File: src/rtl/multicycle_ctrl.sv
// Multi-cycle main controller: sequences fetch, decode, execute, multiply wait,
// memory access and write-back for the RV64 subset datapath.
module multicycle_ctrl #(
  parameter int MUL_LAT = 4
) (
  input  logic       clk_i,
  input  logic       rst_i,
  input  logic       start_i,
  input  logic [6:0] opcode_i,
  input  logic [6:0] funct7_i,
  input  logic       alu_zero_i,
  input  logic       imem_ack_i,
  input  logic       dmem_ack_i,
  output logic       imem_req_o,
  output logic       ir_we_o,
  output logic       pc_we_o,
  output logic       pc_src_o,
  output logic       alu_src_o,
  output logic [1:0] alu_op_o,
  output logic       mul_start_o,
  output logic       dmem_req_o,
  output logic       dmem_we_o,
  output logic       memtoreg_o,
  output logic       reg_we_o,
  output logic       illegal_o,
  output logic       busy_o,
  output logic [2:0] state_o
);

  localparam logic [2:0] S_IDLE   = 3'd0;
  localparam logic [2:0] S_FETCH  = 3'd1;
  localparam logic [2:0] S_DECODE = 3'd2;
  localparam logic [2:0] S_EXEC   = 3'd3;
  localparam logic [2:0] S_MULW   = 3'd4;
  localparam logic [2:0] S_MEM    = 3'd5;
  localparam logic [2:0] S_WB     = 3'd6;

  localparam logic [6:0] OP_R    = 7'b0110011;
  localparam logic [6:0] OP_ADDI = 7'b0010011;
  localparam logic [6:0] OP_LD   = 7'b0000011;
  localparam logic [6:0] OP_SD   = 7'b0100011;
  localparam logic [6:0] OP_BEQ  = 7'b1100011;
  localparam logic [6:0] F7_MUL  = 7'b0000001;

  localparam logic [3:0] MUL_LOAD = 4'(MUL_LAT - 1);

  logic [2:0] state, state_nx;
  logic [3:0] cnt, cnt_nx;

  logic is_r, is_addi, is_ld, is_sd, is_beq, is_mul, legal;
  assign is_r    = (opcode_i == OP_R);
  assign is_addi = (opcode_i == OP_ADDI);
  assign is_ld   = (opcode_i == OP_LD);
  assign is_sd   = (opcode_i == OP_SD);
  assign is_beq  = (opcode_i == OP_BEQ);
  assign is_mul  = is_r && (funct7_i == F7_MUL);
  assign legal   = is_r | is_addi | is_ld | is_sd | is_beq;

  // Every path back to FETCH is an instruction boundary where start_i may park us.
  logic [2:0] bnd;
  assign bnd = start_i ? S_FETCH : S_IDLE;

  always_comb begin
    state_nx = state;
    cnt_nx   = cnt;
    case (state)
      S_IDLE:   if (start_i) state_nx = S_FETCH;
      S_FETCH:  if (imem_ack_i) state_nx = S_DECODE;
      S_DECODE: state_nx = legal ? S_EXEC : bnd;
      S_EXEC: begin
        if (is_beq) state_nx = bnd;
        else if (is_mul) begin
          state_nx = S_MULW;
          cnt_nx   = MUL_LOAD;
        end
        else if (is_ld || is_sd) state_nx = S_MEM;
        else state_nx = S_WB;
      end
      S_MULW: begin
        if (cnt == 4'd0) state_nx = S_WB;
        else cnt_nx = cnt - 4'd1;
      end
      S_MEM:    if (dmem_ack_i) state_nx = is_sd ? bnd : S_WB;
      S_WB:     state_nx = bnd;
      default:  state_nx = S_IDLE;
    endcase
  end

  always_ff @(posedge clk_i) begin
    if (rst_i) begin
      state <= S_IDLE;
      cnt   <= 4'd0;
    end else begin
      state <= state_nx;
      cnt   <= cnt_nx;
    end
  end

  logic alu_active;
  assign alu_active = (state == S_EXEC) || (state == S_MEM) || (state == S_WB);

  always_comb begin
    imem_req_o  = 1'b0;
    ir_we_o     = 1'b0;
    pc_we_o     = 1'b0;
    pc_src_o    = 1'b0;
    alu_src_o   = 1'b0;
    alu_op_o    = 2'b00;
    mul_start_o = 1'b0;
    dmem_req_o  = 1'b0;
    dmem_we_o   = 1'b0;
    memtoreg_o  = 1'b0;
    reg_we_o    = 1'b0;
    illegal_o   = 1'b0;
    if (alu_active) begin
      alu_src_o = is_addi | is_ld | is_sd;
      if (is_r)         alu_op_o = 2'b10;
      else if (is_addi) alu_op_o = 2'b11;
      else if (is_beq)  alu_op_o = 2'b01;
      else              alu_op_o = 2'b00;
    end
    case (state)
      S_FETCH: begin
        imem_req_o = 1'b1;
        ir_we_o    = imem_ack_i;
        pc_we_o    = imem_ack_i;
      end
      S_DECODE: illegal_o = ~legal;
      S_EXEC: begin
        if (is_beq) begin
          pc_we_o  = alu_zero_i;
          pc_src_o = 1'b1;
        end
        mul_start_o = is_mul;
      end
      S_MEM: begin
        dmem_req_o = 1'b1;
        dmem_we_o  = is_sd;
      end
      S_WB: begin
        reg_we_o   = 1'b1;
        memtoreg_o = is_ld;
      end
      default: ;
    endcase
  end

  assign busy_o  = (state != S_IDLE);
  assign state_o = state;

endmodule

File: config.mk
export PLATFORM = asap7
export DESIGN_NAME = multicycle_ctrl
export DESIGN_NICKNAME = d
export VERILOG_FILES = /design/src/rtl/multicycle_ctrl.sv
export SDC_FILE = /design/constraint.sdc
export NUM_CORES = 1
export LEC_CHECK = 0
export BUFFER_PORTS_ARGS = -buffer_cell BUFx4_ASAP7_75t_R
export CORE_AREA = 1 1 5.7 5.9
export CORNER = TC
export DETAILED_ROUTE_END_ITERATION = 10
export DIE_AREA = 0 0 6.7 6.9
export MAX_ROUTING_LAYER = M5
export PLACE_DENSITY = 0.91
export SLEW_MARGIN = 20
export SYNTH_ARGS = -nofsm -noshare
export SYNTH_HDL_FRONTEND = slang
export SYNTH_SLANG_ARGS = --single-unit
File: constraint.sdc
# times in ps, capacitances in fF
create_clock -name clk_i -period 400 [get_ports clk_i]
set_input_delay 80 -clock clk_i [delete_from_list [all_inputs] [get_ports clk_i]]
set_output_delay 80 -clock clk_i [all_outputs]
set_load 0.5 [all_outputs]
==> run_results.csv, run 1 <==
group,metric,value,unit
status,status,"complete, no violations",
critical_path,startpoint_type,"flip-flop",
timing,skew,1.87,ps
routing,wire_per_inst,1.50,µm
placed_design,hpwl,226,µm
timing,fin_tns_setup,0,ps
routing,drtAntennaViolNets,0,
power,power_density,9880,nW/µm²
critical_path,end_kind,"primary output",
critical_path,worstSetupPathType,"flip-flop to primary output",
critical_path,crit_fanout,11,
grt,busiest_layer,"M2",
timing,finalWorstSetupSlack,53.5,ps
synth,synth-seq-cells,7,
critical_path,critPathTopFamily,"flip-flops",
placed_design,pre_cts_ws,69.7,ps
timing,final_max_slew_viol_count,0,
run,cap_violations,0,
floorplan,die-width,6.70,µm
layout,area_growth,42.5,%
grt,grt_use_total,9.52,%
timing,finalCriticalPeriod,347,ps
timing,max_slew_margin,72.3,%
critical_path,worstPathRequired,320,ps
worst_hold_path,hold_class,"primary input to flip-flop",
critical_path,critPathArrivalTime,267,ps
cts,cts.sinks,7,
layout,final_nets,160,
cts,cts_tree,"done",
placed_design,gp_congestion,0.565,
power,ir_drop,5.36,mV
cts,cts.repair.resized,0,
critical_path,path_cells,"INVx2 -> AND3x1 -> AND3x1 -> AO21x1 -> BUFx4",
grt,use_m2,15.6,%
power,power,154,µW
routing,vias,1072,
layout,seqCellArea,2.04,µm²
synth,netlist_area,11.0,µm²
cts,clk_latency,37,ps
layout,drive_above_1_share,46.8,%
critical_path,crit_buf_inv,2,
placed_design,placed_cell_area,15.3,µm²
routing,drt-initial-drc-count,33,
grt,use_m3,15.1,%
floorplan,die_h,6.90,µm
routing,wl_m2,98,µm
routing,drt-vias-per-instance,6.20,
floorplan,core_area,21.3,µm²
synth,synth_warnings,1,
layout,multi_input_area,7.79,µm²
routing,drc_errors,0,
synth,syn_inst,102,
critical_path,slowest_delay,83,ps
timing,hold_viol_final,0,
grt,grt_pass1_wl,449,µm
floorplan,initial_core_util,51.4,%
routing,dr.pass1.iters,2,
synth,synth_nets,122,
cts,path_clk_slew,16,ps
grt,use_m4,2.17,%
layout,final_cell_mix,"BUFx4, AND3x1, INVx1",
timing,fmax,2890,MHz
timing,worst_slew_pin_slew,88.5,ps
timing,fin_crit_sh,86.6,%
synth,seq_area_frac_synth,18.6,%
critical_path,cp_common_cell,"AND3x1",
cts,hold_buffers,0,
grt,first_global_vias,1105,
timing,setup_viol,0,
layout,antennaDiodeCount,0,
floorplan,io_pins,37,
cts,h-tree-depth,1,
cts,post-cts-setup-buffer-count,0,
routing,routed_wl,260,µm
layout,fin_area,15.6,µm²
layout,final_common_cell,"BUFx4",
floorplan,die_area,46.2,µm²
timing,rsz0062_at_grt,"false",
synth,synth_cell_type_count,29,
cts,root_buffer,"BUFx2",
critical_path,r2r_setup_slack,125,ps
routing,wl_m3,131,µm
critical_path,cp_slowest_cell,"DFFHQNx1",
layout,final.fill_count,123,
cts,cts-buffers-inserted,3,
grt,grt_overflow_total,0,
grt,grt_max_degree,12,
placed_design,portBuffers,36,
routing,wl_m4,19,µm
floorplan,num_rows,17,
power,p_leak,15.3,nW
cts,clk_path_buf_depth,2,
synth,syn_avg_cell_area,0.107,µm²
final timing paths:
path,from,endpoint,cells past startpoint
max,state_o[1],pc_we_o,5
min,rst_i,cnt[0],2
max reg2reg,state_o[2],cnt[3],5
min reg2reg,cnt[1],cnt[1],1
flip-flops by register name (all words and copies together), names as in the netlist:
signal,cells
cnt,4
state_o,3
routing by layer:
metal,up-vias,share of wire [%]
M5,0,4.2
M4,20,7.3
M6,0,0
M2,548,38
M7,-,0
M1,438,-
M3,66,50
through the flow:
| stage | std cells | hold slack, ps | utilization [%] |
|---|---|---|---|
| after floorplan | 102 | 64.4 | - |
| after global placement | 169 | 68.1 | 71.8 |
| after detailed placement | 169 | 67.8 | 71.8 |
| after CTS | 173 | 62.5 | 73.2 |
| after global routing | 173 | 61.9 | 73.2 |
| final | 173 | 62.8 | 73.2 |
logic make-up after synthesis:
logic type	after synthesis	share of synthesized area, %
buffers and inverters	19	10.3
AND/OR/NAND/NOR	54	45.7
flip-flops	7	18.6
XOR/XNOR	1	1.46
AO/OA/AOI/OAI	21	24.0
cell usage after synthesis (all sizes together):
master   n  area share [%]
AND2     9             7.2
AND3    12             9.6
AND4     4             3.7
AND5     1             1.1
AO21     5             4.0
AO221    1             1.3
AO32     1             1.1
AOI21    2             2.1
AOI211   2             3.2
BUF      4             3.6
DFFHQN   7              19
INV     15             6.7
NAND2    7             5.6
NOR2     6             4.8
NOR3     1             1.5
OA21     2             1.9
OA211    5             5.3
OA31     2             4.0
OAI21    1             1.1
OR2      1            0.80
OR3      8             6.4
OR4      3             2.9
OR5      2             2.1
XNOR2    1             1.5
layout make-up:
| type | instances | share of cell area (%) |
|---|---|---|
| Inverter | 15 | 4.67 |
| Multi-Input combinational cell | 76 | 49.9 |
| Timing Repair Buffer | 37 | 24.1 |
| Clock buffer | 4 | 1.87 |
| Tap cell | 34 | 6.36 |
| Sequential cell | 7 | 13.1 |
power breakdown:
group          switching (mW)  internal, mW  leakage, nW  total [mW]
Clock                 0.00778        0.0101        0.273      0.0178
Combinational          0.0419        0.0565         13.5      0.0985
Sequential            0.00943        0.0284         1.55      0.0379
Note: power is estimated with default switching activity, not from simulation.
==> run 2: changes to the inputs <==
--- a/config.mk
+++ b/config.mk
@@ -6,12 +6,14 @@
 export NUM_CORES = 1
 export LEC_CHECK = 0
 export BUFFER_PORTS_ARGS = -buffer_cell BUFx4_ASAP7_75t_R
-export CORE_AREA = 1 1 5.7 5.9
+export CELL_PAD_IN_SITES_DETAIL_PLACEMENT = 1
+export CELL_PAD_IN_SITES_GLOBAL_PLACEMENT = 2
+export CORE_AREA = 1 1 7.3 7.5
 export CORNER = TC
 export DETAILED_ROUTE_END_ITERATION = 10
-export DIE_AREA = 0 0 6.7 6.9
+export DIE_AREA = 0 0 8.3 8.5
 export MAX_ROUTING_LAYER = M5
-export PLACE_DENSITY = 0.91
+export PLACE_DENSITY = 0.89
 export SLEW_MARGIN = 20
 export SYNTH_ARGS = -nofsm -noshare
 export SYNTH_HDL_FRONTEND = slang
==> run 2 against run 1 <==
Effect of this change:
- first-iteration DRC count down 36%
- sequential power is essentially flat
- wire length up 14%
- maximum frequency fell by 0.96%
- critical path depth unchanged
- flip-flop and latch count stayed put
- register-to-register slack lost 5 ps
- global-route usage down 2.4 points
- clock skew up 0.26 ps
==> run_results.csv, run 2 (synthesis results as in run 1) <==
group,metric,value,unit
routing,vias,1077,
critical_path,rr_endpoint,"cnt[3]",
timing,fin_tns_setup,0,ps
cts,clk_latency,38,ps
power,power_density,9670,nW/µm²
cts,cts.repair.resized,0,
routing,wl_m3,145,µm
routing,drt-initial-drc-count,21,
cts,cts.sinks,7,
layout,drive_above_1_share,46.8,%
power,power.internal,95.0,µW
cts,clk_path_buf_depth,2,
floorplan,core_area,38.9,µm²
critical_path,cp_slowest_cell,"DFFHQNx1",
timing,setup_viol,0,
placed_design,portBuffers,36,
layout,final_nets,160,
grt,first_global_vias,1127,
floorplan,initial_core_util,28.1,%
critical_path,end_kind,"primary output",
critical_path,rr_startpoint,"state_o[2]",
placed_design,gp_congestion,0.602,
cts,hold_buffers,0,
critical_path,slowest_delay,83,ps
floorplan,num_rows,23,
power,power_switching,59.2,µW
critical_path,worstSetupPathType,"flip-flop to primary output",
routing,drtAntennaViolNets,0,
critical_path,path_cells,"INVx2 -> AND3x1 -> AND3x1 -> AO21x1 -> BUFx4",
floorplan,die_area,70.6,µm²
timing,fmax,2860,MHz
run,cap_violations,0,
critical_path,worstPathRequired,320,ps
timing,finalCriticalPeriod,350,ps
timing,rsz0062_at_grt,"false",
routing,drc_errors,0,
power,p_leak,15.3,nW
timing,worst_slew_pin_slew,88.9,ps
layout,largest_register,"cnt",
worst_hold_path,hold_class,"primary input to flip-flop",
worst_hold_path,holdPathEnd,"cnt[0]",
power,power,154,µW
timing,fin_crit_sh,87.5,%
power,seqPwrFrac,24.6,%
floorplan,die-width,8.30,µm
status,status,"complete, no violations",
critical_path,r2r_setup_slack,120,ps
worst_hold_path,whs_path_depth,2,
layout,antennaDiodeCount,0,
routing,wire_per_inst,1.61,µm
power,clkPwrFrac,11.5,%
placed_design,pre_cts_ws,67.8,ps
critical_path,crit_fanout,11,
routing,drt-vias-per-instance,5.82,
grt,grt_use_total,7.15,%
critical_path,critPathArrivalTime,270,ps
cts,cts_tree,"done",
layout,final_common_cell,"BUFx4",
placed_design,hpwl,255,µm
floorplan,die_h,8.50,µm
grt,grt_overflow_total,0,
cts,path_clk_slew,15,ps
power,ir_drop,2.27,mV
grt,grt_pass1_wl,483,µm
routing,routed_wl,297,µm
timing,hold_viol_final,0,
worst_hold_path,min_from,"rst_i",
layout,area_growth,45.7,%
cts,cts-buffers-inserted,3,
timing,final_max_slew_viol_count,0,
layout,final_cell_mix,"BUFx4, AND3x1, INVx1",
critical_path,cp_common_cell,"AND3x1",
timing,max_slew_margin,72.2,%
power,p_comb_share,63.9,%
timing,whs,63.0,ps
cts,root_buffer,"BUFx2",
critical_path,reg2regPathDepth,5,
cts,h-tree-depth,1,
floorplan,io_pins,37,
critical_path,startpoint_type,"flip-flop",
timing,skew,2.12,ps
routing,wl_m4,27,µm
grt,grt_max_degree,12,
power,switching_share,38.4,%
layout,largest_register_ffs,4,
cts,post-cts-setup-buffer-count,0,
timing,finalWorstSetupSlack,50.1,ps
routing,wl_m2,112,µm
routing,dr.pass1.iters,2,
-- run 2: cell counts in the layout (fill, tap and decap cells not counted) --
Identical to the previous run, type by type.
-- run 2: worst max-delay path, delay by kind of cell (launching register included) --
family	cells	cell delay (ps)
AO/OA/AOI/OAI	1	22
buffers and inverters	2	51
AND/OR/NAND/NOR	2	74
flip-flops	1	83
-- run 2: final cells by class --
type / count / area (µm²)
fillers: 276 / 22.9
multi-input cells: 76 / 7.79
repair buffers: 37 / 3.76
flip-flops and latches: 7 / 2.04
well taps: 46 / 1.34
inverters: 15 / 0.729
clock buffers: 4 / 0.292
-- run 2: how the worst max path moves through the flow --
stage          cells past startpoint          to   startpoint  slack, ps
5_1_grt                            5     pc_we_o   state_o[1]         40
6_report                           5     pc_we_o   state_o[1]         50
3_3_place_gp                       7  memtoreg_o  opcode_i[1]         70
3_5_place_dp                       7  memtoreg_o  opcode_i[1]         68
2_1_floorplan                      5  memtoreg_o  opcode_i[1]        120
4_1_cts                            5     pc_we_o   state_o[1]         48
-- run 2: routing by layer --
metal | vias to the layer above | share of wire, % | global-route usage [%]
M1 | 438 | - | -
M2 | 567 | 38 | 9.77
M3 | 54 | 49 | 11.6
M4 | 18 | 9.1 | 3.57
M5 | 0 | 4.0 | 1.86
M6 | 0 | 0 | -
M7 | - | 0 | -
-- run 2: through the flow --
step	cells	util (%)	cell area (µm²)
2_1_floorplan	102	-	10.9
3_3_place_gp	181	40.3	15.7
3_5_place_dp	181	40.3	15.7
4_1_cts	185	41.0	16.0
5_1_grt	185	41.0	16.0
6_report	185	41.0	16.0
-- run 2: power by group through the flow --
stage | clock network, mW | registers [mW] | logic [mW]
final | 0.0177 | 0.0380 | 0.0986
after global placement | 0 | 0.0388 | 0.0994
after global routing | 0.0189 | 0.0388 | 0.104
after detailed placement | 0 | 0.0388 | 0.0998
after CTS | 0.0180 | 0.0381 | 0.100
after floorplan | 0 | 0.0314 | 0.0767
==> run 3: changes to the inputs <==
--- a/config.mk
+++ b/config.mk
@@ -5,15 +5,16 @@
 export SDC_FILE = /design/constraint.sdc
 export NUM_CORES = 1
 export LEC_CHECK = 0
+export ABC_AREA = 1
 export BUFFER_PORTS_ARGS = -buffer_cell BUFx4_ASAP7_75t_R
 export CELL_PAD_IN_SITES_DETAIL_PLACEMENT = 1
 export CELL_PAD_IN_SITES_GLOBAL_PLACEMENT = 2
-export CORE_AREA = 1 1 7.3 7.5
+export CORE_AREA = 1 1 7.5 7.7
 export CORNER = TC
 export DETAILED_ROUTE_END_ITERATION = 10
-export DIE_AREA = 0 0 8.3 8.5
+export DIE_AREA = 0 0 8.5 8.7
 export MAX_ROUTING_LAYER = M5
-export PLACE_DENSITY = 0.89
+export PLACE_DENSITY = 0.92
 export SLEW_MARGIN = 20
 export SYNTH_ARGS = -nofsm -noshare
 export SYNTH_HDL_FRONTEND = slang
==> run 3 against run 2 <==
Effect of this change:
- power is 0.29% higher
- final cell count is 10% higher
- non-clock buffer count down 1
- largest power group unchanged
- utilization rose by 1.4 points
- largest cell class unchanged
- synthesized area up 16%
- via count down 3.5%
- maximum frequency down 2.4%
- highest routed layer unchanged
==> run_results.csv, run 3 <==
group,metric,value,unit
timing,fin_crit_sh,89.6,%
synth,syn_avg_cell_area,0.106,µm²
synth,synth_xor_area_share,1.27,%
routing,drtAntennaViolNets,0,
timing,fmax,2790,MHz
grt,grt_pass1_wl,491,µm
placed_design,gp_congestion,0.571,
floorplan,die_h,8.70,µm
cts,root_buffer,"BUFx2",
worst_hold_path,holdPathEnd,"cnt[3]",
critical_path,worstSetupPathType,"flip-flop to primary output",
synth,synth_area_leaders,"DFFHQNx1, AOI21x1, NAND2x1",
routing,wire_per_inst,1.42,µm
layout,antennaDiodeCount,0,
routing,vias,1039,
layout,final_common_cell,"BUFx4",
placed_design,hpwl,272,µm
layout,seqCellArea,2.04,µm²
layout,final.fill_count,309,
synth,synth-seq-cells,7,
timing,setup_viol,0,
cts,h-tree-depth,1,
cts,post-cts-setup-buffer-count,0,
critical_path,worstPathRequired,320,ps
floorplan,num_rows,24,
synth,synth_commonest_cells,"INVx1, AOI21x1, NAND2x1, NOR2x1, AND3x1",
synth,synth_cell_type_count,25,
cts,path_clk_slew,15,ps
grt,grt_overflow_total,0,
worst_hold_path,min_from,"cnt[3]",
synth,netlist_area,12.7,µm²
layout,multi_input_area,8.91,µm²
floorplan,initial_core_util,30.4,%
layout,final_nets,177,
cts,clk_path_buf_depth,2,
power,power_density,8770,nW/µm²
routing,dr.pass1.iters,2,
timing,worst_slew_pin_slew,109,ps
routing,drt-initial-drc-count,10,
synth,syn_inst,120,
layout,final_cell_mix,"BUFx4, INVx1, AOI21x1",
critical_path,reg2regPathDepth,6,
critical_path,r2r_setup_slack,134,ps
status,status,"complete, no violations",
cts,clk_latency,37,ps
critical_path,rr_startpoint,"state_o[2]",
synth,synth_comb_area_leader,"simple AND/OR/NAND/NOR gates",
cts,cts-buffers-inserted,3,
synth,synth_compound_area_share,25.2,%
synth,yosys.area.top_type,"DFFHQNx1",
routing,wl_m4,23,µm
synth,synth.most_common_cell,"INVx1",
synth,synth_ff_type,"DFFHQNx1",
power,ir_drop,1.77,mV
floorplan,io_pins,37,
floorplan,core_area,41.6,µm²
layout,largest_register,"cnt",
grt,grt_use_total,6.84,%
placed_design,portBuffers,36,
timing,skew,1.86,ps
synth,yosys.area_share.adder,0,%
floorplan,die-width,8.50,µm
grt,grt_max_degree,9,
timing,fin_tns_setup,0,ps
synth,yosys.area.top_type_share,16.1,%
layout,largest_register_ffs,4,
timing,rsz0062_at_grt,"false",
cts,cts_tree,"done",
cts,hold_buffers,0,
layout,drive_above_1_share,38.5,%
routing,drt-vias-per-instance,5.09,
timing,max_slew_margin,66.0,%
critical_path,rr_endpoint,"state_o[1]",
critical_path,critPathArrivalTime,279,ps
timing,hold_viol_final,0,
routing,wl_m2,103,µm
placed_design,dp.cells,200,
floorplan,die_area,74.0,µm²
layout,area_growth,39.2,%
power,p_leak,16.4,nW
routing,drc_errors,0,
routing,routed_wl,290,µm
critical_path,end_kind,"primary output",
synth,seq_area_frac_synth,16.1,%
critical_path,startpoint_type,"flip-flop",
synth,synthArstFlopShare,0,%
critical_path,crit_fanout,8,
cts,cts.repair.resized,0,
synth,synth_warnings,1,
layout,final_cells,204,
timing,finalCriticalPeriod,359,ps
synth,synth_nets,140,
timing,final_max_slew_viol_count,0,
grt,first_global_vias,1112,
timing,whs,57.0,ps
synth,yosys.area_share.simple,43.8,%
routing,wl_m3,153,µm
cts,cts.sinks,7,
worst_hold_path,hold_class,"flip-flop to flip-flop",
run,cap_violations,0,
worst_hold_path,whs_path_depth,1,
run 3: cell types whose count changed after synthesis, sizes merged, moves of 5 or more:
| cell | delta |
|---|---|
| NAND3 | +5 |
| NOR2 | +7 |
| OA211 | -5 |
| OR3 | -7 |
| INV | +10 |
| NAND2 | +7 |
| AOI21 | +14 |
run 3: routing by layer:
layer  global-route usage, %  vias to the layer above  share of wire (%)
M1                         -                      454                  -
M2                      9.59                      518                 36
M3                      11.8                       46                 53
M4                      2.33                       21                7.9
M5                      1.51                        0                3.4
M6                         -                        0                  0
M7                         -                        -                  0
run 3: cell families after synthesis:
family	count (synthesis)
AO/OA/AOI/OAI	28
buffers and inverters	29
flip-flops	7
XOR/XNOR	1
AND/OR/NAND/NOR	55
run 3: stage by stage:
stage / area, µm² / setup slack [ps] / util [%] / total power, mW
after global routing: 17.6 / 29.0 / 42.4 / 0.162
final: 17.6 / 41.5 / 42.4 / 0.155
after floorplan: 12.7 / 130 / - / 0.112
after CTS: 17.6 / 40.2 / 42.4 / 0.156
after detailed placement: 17.4 / 72.5 / 41.7 / 0.139
after global placement: 17.4 / 74.8 / 41.7 / 0.138
run 3: power by group:
group          total [mW]  internal (mW)  switching (mW)
registers          0.0395         0.0282          0.0114
clock network      0.0177         0.0100         0.00768
logic              0.0974         0.0483          0.0492
total               0.155         0.0865          0.0682
run 3: worst max-delay path by stage:
stage / end / cells past startpoint / startpoint / slack [ps]
after floorplan: alu_op_o[1] / 6 / state_o[0] / 130
after global placement: pc_we_o / 7 / opcode_i[1] / 75
after detailed placement: pc_we_o / 7 / opcode_i[1] / 73
after CTS: pc_we_o / 5 / state_o[2] / 40
after global routing: pc_we_o / 5 / state_o[2] / 29
final: pc_we_o / 5 / state_o[2] / 41
run 3: cell type report:
type,count,share of cell area (%)
Tap cell,48,7.93
Timing Repair Buffer,36,20.8
Clock buffer,4,1.65
Sequential cell,7,11.6
Inverter,25,7.52
Multi-Input combinational cell,84,50.5
run 3: worst max-delay path, stage by stage (launching register included):
cell      delay [ps]
DFFHQNx1          92
NAND3x1           50
INVx1             24
AND2x2            28
AO21x1            21
BUFx4             25
